===== config.mk =====
export PLATFORM = asap7
export DESIGN_NAME = multicycle_ctrl
export DESIGN_NICKNAME = d
export VERILOG_FILES = /design/src/rtl/ctrl_pkg.sv /design/src/rtl/inst_class_dec.sv /design/src/rtl/multicycle_ctrl.sv
export SDC_FILE = /design/constraint.sdc
export NUM_CORES = 1
export LEC_CHECK = 0
export ABC_AREA = 1
export ABC_CLOCK_PERIOD_IN_PS = 160
export BUFFER_PORTS_ARGS = -buffer_cell BUFx2_ASAP7_75t_R
export CAP_MARGIN = 5
export CORE_ASPECT_RATIO = 0.6
export CORE_MARGIN = 0.5
export CORE_UTILIZATION = 30
export CORNER = BC
export DETAILED_ROUTE_END_ITERATION = 8
export PLACE_DENSITY = 0.59
export SLEW_MARGIN = 5
export SYNTH_ARGS = -nofsm -noshare
export SYNTH_HDL_FRONTEND = slang
export SYNTH_SLANG_ARGS = --single-unit

===== constraint.sdc =====
# times in ps, capacitances in fF
create_clock -name clk -period 160 [get_ports clk]
set_input_delay 16 -clock clk [delete_from_list [all_inputs] [get_ports clk]]
set_output_delay 16 -clock clk [all_outputs]
set_load 1 [all_outputs]

===== src/rtl/ctrl_pkg.sv =====
// Shared encodings for the multi-cycle control unit:
// states, ALU ops, opcodes, functs, mux selects, instruction classes.
package ctrl_pkg;

  localparam logic [3:0] S_IF     = 4'd0;
  localparam logic [3:0] S_ID     = 4'd1;
  localparam logic [3:0] S_EX_R   = 4'd2;
  localparam logic [3:0] S_EX_I   = 4'd3;
  localparam logic [3:0] S_EX_M   = 4'd4;
  localparam logic [3:0] S_MEM_RD = 4'd5;
  localparam logic [3:0] S_MEM_WR = 4'd6;
  localparam logic [3:0] S_WB_ALU = 4'd7;
  localparam logic [3:0] S_WB_MEM = 4'd8;
  localparam logic [3:0] S_BR     = 4'd9;
  localparam logic [3:0] S_JMP    = 4'd10;

  localparam logic [2:0] ALU_AND = 3'b000;
  localparam logic [2:0] ALU_OR  = 3'b001;
  localparam logic [2:0] ALU_XOR = 3'b010;
  localparam logic [2:0] ALU_NOR = 3'b011;
  localparam logic [2:0] ALU_ADD = 3'b100;
  localparam logic [2:0] ALU_SUB = 3'b101;
  localparam logic [2:0] ALU_SLT = 3'b110;
  localparam logic [2:0] ALU_SLL = 3'b111;

  localparam logic [5:0] OP_RTYPE = 6'b000000;
  localparam logic [5:0] OP_J     = 6'b000010;
  localparam logic [5:0] OP_JAL   = 6'b000011;
  localparam logic [5:0] OP_BEQ   = 6'b000100;
  localparam logic [5:0] OP_BNE   = 6'b000101;
  localparam logic [5:0] OP_ADDI  = 6'b001000;
  localparam logic [5:0] OP_SLTIU = 6'b001011;
  localparam logic [5:0] OP_ANDI  = 6'b001100;
  localparam logic [5:0] OP_XORI  = 6'b001110;
  localparam logic [5:0] OP_LW    = 6'b100011;
  localparam logic [5:0] OP_SW    = 6'b101011;

  localparam logic [5:0] FN_ADD = 6'b100000;
  localparam logic [5:0] FN_SUB = 6'b100010;
  localparam logic [5:0] FN_AND = 6'b100100;
  localparam logic [5:0] FN_OR  = 6'b100101;
  localparam logic [5:0] FN_XOR = 6'b100110;
  localparam logic [5:0] FN_NOR = 6'b100111;
  localparam logic [5:0] FN_SLT = 6'b101011;
  localparam logic [5:0] FN_SLL = 6'b000100;
  localparam logic [5:0] FN_JR  = 6'b001000;

  localparam logic [1:0] WR_RD  = 2'b00;
  localparam logic [1:0] WR_RT  = 2'b01;
  localparam logic [1:0] WR_R31 = 2'b10;

  localparam logic [1:0] WD_ALU = 2'b00;
  localparam logic [1:0] WD_MEM = 2'b01;
  localparam logic [1:0] WD_PC4 = 2'b10;

  localparam logic [1:0] PC_PC4 = 2'b00;
  localparam logic [1:0] PC_RS  = 2'b01;
  localparam logic [1:0] PC_BR  = 2'b10;
  localparam logic [1:0] PC_JMP = 2'b11;

  typedef enum logic [3:0] {
    C_ILL, C_R, C_JR, C_I, C_LW,
    C_SW, C_BEQ, C_BNE, C_J, C_JAL
  } inst_class_t;

endpackage


===== src/rtl/inst_class_dec.sv =====
// Combinational instruction classifier: opcode/funct to
// instruction class and the ALU operation used in EX.
module inst_class_dec
  import ctrl_pkg::*;
(
  input  logic [31:0]  inst,
  output inst_class_t  cls,
  output logic [2:0]   alu_op
);

  logic [5:0] op;
  logic [5:0] fn;
  logic       unused_bits;

  assign op = inst[31:26];
  assign fn = inst[5:0];
  assign unused_bits = ^inst[25:6];

  always_comb begin
    cls    = C_ILL;
    alu_op = ALU_ADD;
    case (op)
      OP_RTYPE: begin
        cls = C_R;
        case (fn)
          FN_ADD:  alu_op = ALU_ADD;
          FN_SUB:  alu_op = ALU_SUB;
          FN_AND:  alu_op = ALU_AND;
          FN_OR:   alu_op = ALU_OR;
          FN_XOR:  alu_op = ALU_XOR;
          FN_NOR:  alu_op = ALU_NOR;
          FN_SLT:  alu_op = ALU_SLT;
          FN_SLL:  alu_op = ALU_SLL;
          FN_JR:   cls = C_JR;
          default: cls = C_ILL;
        endcase
      end
      OP_ADDI:  begin cls = C_I; alu_op = ALU_ADD; end
      OP_ANDI:  begin cls = C_I; alu_op = ALU_AND; end
      OP_XORI:  begin cls = C_I; alu_op = ALU_XOR; end
      OP_SLTIU: begin cls = C_I; alu_op = ALU_SLT; end
      OP_LW:    cls = C_LW;
      OP_SW:    cls = C_SW;
      OP_BEQ:   cls = C_BEQ;
      OP_BNE:   cls = C_BNE;
      OP_J:     cls = C_J;
      OP_JAL:   cls = C_JAL;
      default:  cls = C_ILL;
    endcase
  end

endmodule


===== src/rtl/multicycle_ctrl.sv =====
// Multi-cycle MIPS-subset control FSM: state register,
// next-state logic and Moore output decode.
module multicycle_ctrl
  import ctrl_pkg::*;
(
  input  logic       clk,
  input  logic       rst,
  input  logic [31:0] inst,
  input  logic       ZF,
  output logic       PC_Write,
  output logic       IR_Write,
  output logic       Write_Reg,
  output logic       Mem_Write,
  output logic [2:0] ALU_OP,
  output logic       rt_imm_s,
  output logic       imm_s,
  output logic [1:0] w_r_s,
  output logic [1:0] wr_data_s,
  output logic [1:0] PC_s,
  output logic [3:0] state,
  output logic       inst_done,
  output logic       illegal
);

  inst_class_t cls;
  logic [2:0]  dec_op;
  logic [3:0]  next;

  inst_class_dec u_dec (
    .inst   (inst),
    .cls    (cls),
    .alu_op (dec_op)
  );

  always_ff @(posedge clk or posedge rst) begin
    if (rst) state <= S_IF;
    else     state <= next;
  end

  always_comb begin
    next = S_IF;
    case (state)
      S_IF: next = S_ID;
      S_ID: begin
        case (cls)
          C_R:               next = S_EX_R;
          C_I:               next = S_EX_I;
          C_LW, C_SW:        next = S_EX_M;
          C_BEQ, C_BNE:      next = S_BR;
          C_JR, C_J, C_JAL:  next = S_JMP;
          default:           next = S_IF;
        endcase
      end
      S_EX_R, S_EX_I: next = S_WB_ALU;
      S_EX_M:   next = (cls == C_SW) ? S_MEM_WR : S_MEM_RD;
      S_MEM_RD: next = S_WB_MEM;
      default:  next = S_IF;
    endcase
  end

  always_comb begin
    PC_Write  = 1'b0;
    IR_Write  = 1'b0;
    Write_Reg = 1'b0;
    Mem_Write = 1'b0;
    ALU_OP    = ALU_ADD;
    rt_imm_s  = 1'b0;
    imm_s     = 1'b0;
    w_r_s     = WR_RD;
    wr_data_s = WD_ALU;
    PC_s      = PC_PC4;
    inst_done = 1'b0;
    illegal   = 1'b0;
    case (state)
      S_IF: begin
        IR_Write = 1'b1;
        PC_Write = 1'b1;
      end
      S_ID: illegal = (cls == C_ILL);
      S_EX_R: ALU_OP = dec_op;
      S_EX_I: begin
        ALU_OP   = dec_op;
        rt_imm_s = 1'b1;
        imm_s    = (dec_op == ALU_ADD);
      end
      S_EX_M: begin
        rt_imm_s = 1'b1;
        imm_s    = 1'b1;
      end
      S_MEM_WR: begin
        Mem_Write = 1'b1;
        inst_done = 1'b1;
      end
      S_WB_ALU: begin
        Write_Reg = 1'b1;
        w_r_s     = (cls == C_I) ? WR_RT : WR_RD;
        inst_done = 1'b1;
      end
      S_WB_MEM: begin
        Write_Reg = 1'b1;
        wr_data_s = WD_MEM;
        w_r_s     = WR_RT;
        inst_done = 1'b1;
      end
      // Select is fixed so only the write enable sees ZF
      S_BR: begin
        ALU_OP    = ALU_SUB;
        PC_s      = PC_BR;
        PC_Write  = (cls == C_BEQ && ZF) || (cls == C_BNE && !ZF);
        inst_done = 1'b1;
      end
      S_JMP: begin
        PC_Write  = 1'b1;
        inst_done = 1'b1;
        PC_s      = (cls == C_JR) ? PC_RS : PC_JMP;
        if (cls == C_JAL) begin
          Write_Reg = 1'b1;
          w_r_s     = WR_R31;
          wr_data_s = WD_PC4;
        end
      end
      default: ;
    endcase
  end

endmodule


Word-level counts from Yosys, hierarchy flattened. Memory sizes are Yosys's and may differ from the RTL's. Cells that the tools add are included.

Eq/ne operators: 36. Multiplexer cells: 22. Reduce and logical (&&, ||, !) cells: 14.

Operators by type and width (number): == test 6 bit, second input constant (9); one-hot mux 4 bit (8 select lines) (1); == test 6 x 4 -> 1 bit, second input constant (5); == test 4 x 3 -> 1 bit, second input constant (7); one-hot mux 3 bit (7 select lines) (1); one-hot mux 4 bit (5 select lines) (1); == test 6 x 3 -> 1 bit, second input constant (3); == test 4 x 2 -> 1 bit, second input constant (4); == test 4 bit, second input constant (4); == test 6 x 2 -> 1 bit, second input constant (2); one-hot mux 2 bit (2 select lines) (3); one-hot mux 3 bit (4 select lines) (1); zero test 4 bit (2); OR reduction 2 bit (4); OR reduction 8 bit (1); 2-to-1 mux 1 bit (7); zero test 6 bit (1); 2-to-1 mux 2 bit (3); one-hot mux 1 bit (2 select lines) (3); one-hot mux 2 bit (3 select lines) (1); one-hot mux 3 bit (2 select lines) (1); OR reduction 5 bit (1); == test 4 x 1 -> 1 bit, second input constant (1); OR reduction 4 bit (1); other kinds (4) (5).

Flip-flop bits (word level): 4. ROM bits: 64. Word-level logic and storage cells: 74. Memories kept: 1.

Memory list: (no name shown) (words 16, width 4, read ports 1, clocked after memory_dff 0, wr ports 0, RTL line multicycle_ctrl.sv:45) `case (cls)`.

Longest topological paths before layout. Gate-level depths: netlist of run 1.

Depth in word-level cells: 8. Depth in mapped cells: 9. Depth with buffers taken out: 9.

Hierarchy. A second synthesis of run 1 with hierarchy kept.

Cell total of the unflattened synthesis: 163. Area, all modules: 16.665 µm².

By module, submodules not included: multicycle_ctrl (instances 1, cells each 93, area each 9.958 µm², sequential area each 1.516 µm²); inst_class_dec (instances 1, cells each 70, area each 6.707 µm², sequential area each 0.000 µm²).

Worst setup path before layout of run 1. Ideal clock, no wire load.

Path kind: reg-to-output. From: reg state[2]. To: out wr_data_s[1]. Arrival: 154.3 ps. Data required time: 144.0 ps. Slack: -10.3 ps. Cell stages (with the launch flop): 9. Buffers on the path: 2. Cell sequence: DFFASRHQNx1 -> INVx3 -> NOR2x1 -> AND3x1 -> BUFx3 -> AND2x2 -> OAI21x1 -> INVx1 -> BUFx2.

Cells in the longest elaborated chain, start to end: 2. Elaborated cells between the ends (all ways): 3.

Ends and longest elaborated chain: start, declared (RTL line multicycle_ctrl.sv:20) `output logic [3:0] state,`; start signal, assigned (RTL line multicycle_ctrl.sv:37) `else state <= next;`; == test 4 bit (RTL line multicycle_ctrl.sv:74) `case (state)`; one-hot mux 2 bit (2 select lines) (*) (RTL line multicycle_ctrl.sv:74); end, declared (RTL line multicycle_ctrl.sv:18) `output logic [1:0] wr_data_s,`.

Mark *: on every way between the ends. The rest lies on a longest branch, timed or not.

Worst setup path in the final report of run 1.
From: reg state[2]. To: out Write_Reg.

Cells in the longest elaborated chain, start to end: 3. Elaborated cells between the ends (all ways): 5.

Ends and longest elaborated chain: == test 4 bit or == test 4 x 3 -> 1 bit (tied branches) (RTL line multicycle_ctrl.sv:74); OR reduction 2 bit (no source line); one-hot mux 1 bit (2 select lines) (*) (RTL line multicycle_ctrl.sv:74); end, declared (RTL line multicycle_ctrl.sv:12) `output logic Write_Reg,`.

Marks and branches as above.

==> metrics.txt, run 1 <==
status=finished, violations left; failing checks=negative setup slack; gr usage total=0.06341; port buffer count=35; flop and latch count out of synthesis=4; commonest cells after routing, fill and taps aside=BUFx3 (41), BUFx2 (27), INVx1 (18); reg2reg start=state[2]; actual slew at the worst max-slew pin=30.85 ps; max reg flops=4; register area share after synthesis=0.1149; Worst Setup EP=Write_Reg; largest family of logic cells by synthesized area=simple AND/OR/NAND/NOR gates; number of distinct library cells after synthesis=27; Crit Path Max Fanout=3; die area=58.68 sq um; Layout area overhead=62.65%; drt total wl=287 microns; Clock Sinks=4; XOR/XNOR Fraction of Synth Area=0.01215; max-cap violations=0; Detail Route Antenna Nets=0; Tot Pwr=0.0006482 W; dpl cells=227; IO Count=56; n_diodes=0; CP required=144 ps; CP Capture Type=output pin; WP data arrival=168 ps; worst skew pair latency=25 ps; critical path class=reg2out; Final Max Slew Viols=0; Final setup viols=13; Fin Setup TNS=-238.9 ps; compound-cell area share of the yosys netlist=0.1812; setup ws final=-23.73 ps; delay-heaviest family, CP=flip-flops; M4 WL=20 microns; wire length on M3=124 microns; mapped cell area=13.20 sq um; CTS tree=built; CP cell instances=BUFx3, NOR2x2, AND3x4, BUFx6f, NOR2x2, NAND2x1, BUFx3; vias in the first global route=1197; fin nets=241; M2 Wirelength=137 microns; area share of and/or/nand/nor cells after synthesis=0.5635; FMAX=5443 MHz; gpl congestion=0.5369; drt drc=0; RSZ-0062 raised after global routing=true; pwr dens=30200 nW/um^2; Die Wd=9.561 microns; Final Instance Area=21.46 sq um; Max VDD drop=8.879 mV; Adder-Cell Fraction of Synth Area=0; HPWL Detailed=259.7 microns; Largest Register=state; H-Tree Depth=1; Non-Filler Instances=240; period utilization=1.148; Reg2Reg Depth=6; first-pass GRT wire length=485 microns; delay of the slowest critical-path stage=49 ps; Startpoint Class=flop; most common cell after layout, fill and taps aside=BUFx3; min Tclk post-route=183.7 ps; WL/cell=1.196 microns; layout cell share with drive strength beyond 1=0.5588; root buf cell=BUFx2; biggest regs=state (4); CP max stage cell=DFFASRHQNx1; final hold vios=0; Syn Area/Cell=0.1007 sq um; clock transition at the registers of the reported paths=7 ps; worst min-delay path category=in2async; reg-to-reg endpoint=state[1]; Clock Path Buffers=2; Slew HR=0.9036; DR vias=1244; Row Count=18; First-pass DRT Iterations=3; vias per cell=5.183; cells after synthesis=131; initial drt markers=8; CP Buf/Inv Count=3; pre-CTS setup slack=-7.473 ps; placed instance area=19.00 sq um; total congestion overflow=0; largest net degree at the start of global routing=7; TritonCTS buffer count=3; die height=6.137 microns; leakage power=15.83 nW; worst reg-to-reg setup slack=13 ps; core area=41.20 sq um; Yosys warnings=1; Stages on worst setup path=7; starting density of the core=0.3202; Setup Skew=0.7706 ps; CP Launch Point=state[2]
## per-stage QoR
stage | hold slack, ps | utilization
6_report | 5.321 | 0.5209
2_1_floorplan | 11.26 | -
4_1_cts | 5.218 | 0.4961
3_3_place_gp | 25.31 | 0.4611
3_5_place_dp | 25.28 | 0.4611
5_1_grt | 4.691 | 0.5209
## routing by layer
metal | vias up | part of all wire | track usage
M3 | 51 | 0.43 | 0.1238
M5 | 0 | 0.014 | 0.004785
M4 | 13 | 0.070 | 0.01359
M1 | 552 | - | -
M7 | - | 0 | 0
M2 | 628 | 0.48 | 0.1633
M6 | 0 | 0 | 0
## kinds of logic after synthesis
| kind of cell | Yosys count |
|---|---|
| buffers and inverters | 32 |
| other | 1 |
| and+or+nand+nor | 72 |
| DFF | 4 |
| AOI/OAI and AO/OA | 21 |
| xor gates and xnor gates | 1 |
## power breakdown
group	switching, W	internal [W]	leakage (nW)
registers	0.0000138	0.0000588	0.437
logic	0.000250	0.000286	15.3
clock network	0.0000148	0.0000247	0.130
## layout make-up
cell class / instances / area (sq um)
clock buffers: 3 / 0.2187
fillers: 232 / 19.74
inverters: 29 / 1.502
multi-input cells: 94 / 10.94
flip-flops and latches: 4 / 1.516
well taps: 36 / 1.050
tie cells: 4 / 0.1750
repair buffers: 70 / 6.065
## cells in the mapped netlist
library cell	count	area, sq um
INVx1	21	0.9185
NOR2x1	20	1.750
NAND2x1	15	1.312
AND3x1	14	1.225
OAI21x1	8	0.9331
AND2x2	7	0.6124
AOI21x1	6	0.6998
INVx2	6	0.3499
AO21x1	4	0.3499
DFFASRHQNx1	4	1.516
NOR2x2	4	0.5832
NAND2x2	3	0.4374
BUFx2	2	0.1458
INVx3	2	0.1458
NAND3x1	2	0.3208
NOR3x1	2	0.3208
AND2x4	1	0.1458
AND3x4	1	0.2041
AND5x1	1	0.1166
AO221x1	1	0.1458
BUFx3	1	0.08748
NAND3x2	1	0.2916
OA211x2	1	0.1166
OAI22x1	1	0.1458
OR5x1	1	0.1166
TIEHIx1	1	0.04374
XOR2x2	1	0.1604
## timing repair
action                                  CTS  global route
endpoints found under the setup margin   14            16
pin swaps                                 8             6
setup buffers                             4             5
hold endpoints to repair                  4             0
resized for setup                        23            12
hold buffers                              1             0
## how the worst min path moves through the flow
stage               endpoint  from
floorplan           state[0]   rst
global placement    state[3]   rst
detailed placement  state[3]   rst
CTS                 state[3]   rst
global route        state[0]   rst
finish              state[3]   rst
## worst min-delay path: cells and delay by family
kind,cells,cell delay [ps]
buf+inv,3,34
Note: power is estimated with default switching activity, not from simulation.
==> run 2: changes to the inputs <==
- CORE_UTILIZATION: 30 -> 42
- PLACE_DENSITY: 0.59 -> 0.77
==> run 2 against run 1 <==
- the flow still finishes with violations (negative setup slack)
- sequential cell count is the same
- wire length grew 5.9%
- total power shrank 8.7%
- sequential power grew 15%
- combinational power shrank 13%
- first-iteration DRC count shrank 88%
- register-to-register slack lost 5 ps
- utilization grew 17 points
- sequential share of layout area grew 0.43 points
- largest power group unchanged
==> metrics.txt, run 2 (same netlist as run 1, synthesis figures left out) <==
dpl cells=220; fin nets=237; core area=29.09 sq um; largest net degree at the start of global routing=8; Final setup viols=14; Setup Skew=1.363 ps; min Tclk post-route=187.9 ps; starting density of the core=0.4536; n_diodes=0; initial drt markers=1; port buffer count=35; actual slew at the worst max-slew pin=43.74 ps; FF+latch area=1.516 sq um; Largest Register=state; CP Capture Type=output pin; gr usage total=0.08518; Slew HR=0.8633; DR vias=1305; worst skew pair latency=25 ps; worst min-delay path category=in2async; most common cell after layout, fill and taps aside=BUFx3; clock transition at the registers of the reported paths=8 ps; critical path class=reg2out; Filler cells=149; TritonCTS buffer count=3; die area=44.00 sq um; period utilization=1.175; H-Tree Depth=1; die height=5.342 microns; Clock Path Buffers=2; Final Core Density=0.6952; Final Max Slew Viols=0; biggest regs=state (4); Crit Path Max Fanout=5; HPWL Detailed=256.9 microns; final hold vios=0; multi-input combinational cell area=10.47 sq um; gpl congestion=0.5187; final hold slack=4.860 ps; WL/cell=1.322 microns; worst reg-to-reg setup slack=8 ps; most used cell, CP=AND2x2; setup ws final=-27.93 ps; Reg2Reg Depth=5; reg-to-reg endpoint=state[1]; P_int=0.0003340 W; Die Wd=8.236 microns; Layout area overhead=53.26%; status=finished, violations left; root buf cell=BUFx2; Psw=0.0002579 W; delay-heaviest family, CP=simple AND/OR/NAND/NOR gates; vias per cell=5.674; max-cap violations=0; IO Count=56; max reg flops=4; failing checks=negative setup slack; Comb pwr share=0.792; delay of the slowest critical-path stage=56 ps; Clock Sinks=4; clock network fraction of design power=0.067; first-pass GRT wire length=494 microns; CP required=144 ps; commonest cells after routing, fill and taps aside=BUFx3 (41), BUFx2 (27), INVx1 (19); First-pass DRT Iterations=2; Detail Route Antenna Nets=0; Startpoint Class=flop; reg2reg start=state[3]; pwr dens=29270 nW/um^2; Stages on worst setup path=5; CP cell instances=AND2x2, AND2x2, AND3x1, AND2x4, BUFx2; Max VDD drop=7.718 mV; WP data arrival=172 ps; total congestion overflow=0; leakage power=14.42 nW; Row Count=15; FMAX=5321 MHz; Non-Filler Instances=230; drt total wl=304 microns; layout cell share with drive strength beyond 1=0.5200; Tot Pwr=0.0005919 W; CTS tree=built; Sequential Power Share=0.141; vias in the first global route=1244; CP Buf/Inv Count=1; Final Instance Area=20.22 sq um; sw frac=0.4356; RSZ-0062 raised after global routing=true; drt drc=0; CP max stage cell=DFFASRHQNx1; placed instance area=18.74 sq um
run 2: cell types whose count changed in the layout (fill, tap and decap cells not counted), sizes merged:
| cell | delta |
|---|---|
| BUF | -4 |
run 2: per-stage QoR:
step	setup TNS [ps]	setup slack, ps
after CTS	-264.5	-27.72
after global placement	-12.51	-6.001
after global routing	-358.5	-33.22
after floorplan	-6.615	-6.615
final	-278.0	-27.93
after detailed placement	-20.82	-7.099
run 2: worst register-to-register path, stage delays in order (launching register included):
cell and delay [ps]:
DFFASRHQNx1 56, AND2x2 23, AND2x2 17, AND3x1 22, INVx1 9, OAI21x1 9
run 2: area by class of cell:
cell class / instances / area share
tie: 4 / 0.008652
sequential: 4 / 0.07498
tap: 30 / 0.04326
timing repair buffer: 66 / 0.2711
multi-input combinational: 94 / 0.5177
inverter: 29 / 0.07354
clock buffer: 3 / 0.01081
run 2: how the worst max path moves through the flow:
stage	slack, ps	to	start
floorplan	-7	wr_data_s[1]	state[2]
global placement	-6	illegal	inst[30]
detailed placement	-7	illegal	inst[30]
CTS	-28	illegal	state[3]
global route	-33	w_r_s[1]	state[2]
finish	-28	illegal	state[3]
run 2: power by group through the flow:
stage	Sequential, W	Clock (W)	Combinational (W)
5_1_grt	0.0000844	0.0000418	0.000488
6_report	0.0000834	0.0000398	0.000469
2_1_floorplan	0.0000855	0	0.000242
3_3_place_gp	0.0000847	0	0.000377
4_1_cts	0.0000854	0.0000399	0.000427
3_5_place_dp	0.0000852	0	0.000383
run 2: repair_timing:
| item | 4_1_cts | 5_1_grt |
|---|---|---|
| pin swaps | 3 | 3 |
| endpoints found under the setup margin | 15 | 16 |
| hold endpoints to repair | 4 | 0 |
| setup buffers | 3 | 3 |
| hold buffers | 1 | 0 |
| resized for setup | 15 | 9 |
run 2: layer usage:
metal | routed length [microns] | global-route usage | part of all wire
M7 | 0 | 0 | 0
M6 | 0 | 0 | 0
M5 | 12 | 0.01990 | 0.039
M4 | 35 | 0.02087 | 0.12
M3 | 143 | 0.1709 | 0.47
M2 | 113 | 0.2005 | 0.37
==> run 3: changes to the inputs <==
- CORE_MARGIN: 0.5 -> 1
==> run 3 against run 2 <==
- the flow still finishes with violations (negative setup slack)
- critical path depth unchanged
- combinational power increased by 8.1%
- largest cell class unchanged
- critical path type unchanged
- critical endpoint is now inst_done
- sequential cell count unchanged
- highest routed layer unchanged
==> metrics.txt, run 3 (same netlist as run 1, synthesis figures left out) <==
status=finished, violations left; failing checks=negative setup slack; gpl congestion=0.5190; layout cell share with drive strength beyond 1=0.5274; Final setup viols=14; Startpoint Class=flop; WL/cell=1.403 microns; clock transition at the registers of the reported paths=8 ps; first-pass GRT wire length=549 microns; leakage power=14.85 nW; RSZ-0062 raised after global routing=true; actual slew at the worst max-slew pin=42.71 ps; Detail Route Antenna Nets=0; most common cell after layout, fill and taps aside=BUFx3; core area=29.09 sq um; Max VDD drop=8.533 mV; multi-input combinational cell area=10.69 sq um; commonest cells after routing, fill and taps aside=BUFx3 (41), BUFx2 (26), INVx1 (19); initial drt markers=7; drt drc=0; critical path class=reg2out; die height=6.342 microns; First-pass DRT Iterations=3; die area=58.57 sq um; clock network fraction of design power=0.063; period utilization=1.168; dpl cells=222; min Tclk post-route=186.9 ps; drt total wl=324 microns; gr usage total=0.07003; Non-Filler Instances=231; Filler cells=157; DR vias=1313; Crit Path Max Fanout=5; Row Count=15; Final Max Slew Viols=0; M2 Wirelength=132 microns; total congestion overflow=0; CTS tree=built; Slew HR=0.8665; largest net degree at the start of global routing=6; worst skew pair latency=25 ps; M4 WL=27 microns; Die Wd=9.236 microns; sw frac=0.4274; wire length on M3=150 microns; Clock Sinks=4; final hold vios=0; Layout area overhead=56.46%; Tot Pwr=0.0006283 W; Comb pwr share=0.807; FF+latch area=1.516 sq um; biggest regs=state (4); port buffer count=35; Clock Path Buffers=2; fin nets=238; n_diodes=0; vias per cell=5.684; starting density of the core=0.4536; Largest Register=state; FMAX=5351 MHz; setup ws final=-26.87 ps; Setup Skew=0.9996 ps; TritonCTS buffer count=3; pwr dens=30430 nW/um^2; IO Count=56; max reg flops=4; Sequential Power Share=0.130; HPWL Detailed=290.3 microns; vias in the first global route=1323; max-cap violations=0; WP data arrival=171 ps; Psw=0.0002685 W; CP Capture Type=output pin; P_int=0.0003597 W; H-Tree Depth=1; CP required=144 ps; worst min-delay path category=in2async; root buf cell=BUFx2
run 3: cell types whose count changed in the layout (fill, tap and decap cells not counted), sizes merged:
| cell | delta |
|---|---|
| BUF | +1 |
run 3: worst paths after layout:
path                           from   endpoint  slack [ps]  cells after the start
max                        state[3]  inst_done         -27                      5
min                             rst   state[0]           6                      3
max in group asynchronous       rst   state[2]         144                      3
min in group clk           inst[30]   state[2]          37                      4
min reg2reg                state[1]   state[2]          62                      2
max reg2reg                state[2]   state[0]           8                      6
run 3: critical path: stages, from the launching register on:
cell         delay [ps]
DFFASRHQNx1          56
INVx2                15
NOR2x2               12
AND3x1               16
OR5x1                33
BUFx3                14
run 3: cell type report:
type / instances / area share
Multi-Input combinational cell: 94 / 0.5177
Tie cell: 4 / 0.008475
Tap cell: 30 / 0.04237
Sequential cell: 4 / 0.07345
Timing Repair Buffer: 67 / 0.2761
Clock buffer: 3 / 0.01059
Inverter: 29 / 0.07133
run 3: metrics by stage:
step                      hold WS, ps  cell area [sq um]  setup WS, ps  TNS (ps)    util
after CTS                       6.354              20.08        -25.42    -244.4  0.6902
after global placement          25.34              18.91        -6.241    -12.05  0.6501
after detailed placement        25.50              18.91        -7.570    -23.36  0.6501
after floorplan                 11.26              13.46        -6.615    -6.615       -
final                           6.062              20.65        -26.87    -260.0  0.7098
after global routing            5.988              20.65        -31.83    -326.2  0.7098
run 3: power groups by stage:
stage | Clock [W] | Combinational, W | Sequential (W)
after floorplan | 0 | 0.000242 | 0.0000855
after global placement | 0 | 0.000395 | 0.0000834
after detailed placement | 0 | 0.000401 | 0.0000838
after CTS | 0.0000393 | 0.000457 | 0.0000808
after global routing | 0.0000417 | 0.000525 | 0.0000829
final | 0.0000399 | 0.000507 | 0.0000815
run 3: repair_timing:
action / 4_1_cts / 5_1_grt
pin swaps: 7 / 5
gates resized for setup: 20 / 9
endpoints found under the hold margin: 4 / 0
setup buffers: 3 / 2
hold buffers: 1 / 0
setup endpoints to repair: 15 / 16
run 3: layer usage:
metal,global-route usage,vias up,part of all wire
M5,0.02954,0,0.040
M2,0.1641,672,0.41
M4,0.01593,12,0.083
M7,0,-,0
M6,0,0,0
M1,-,546,-
M3,0.1318,83,0.46
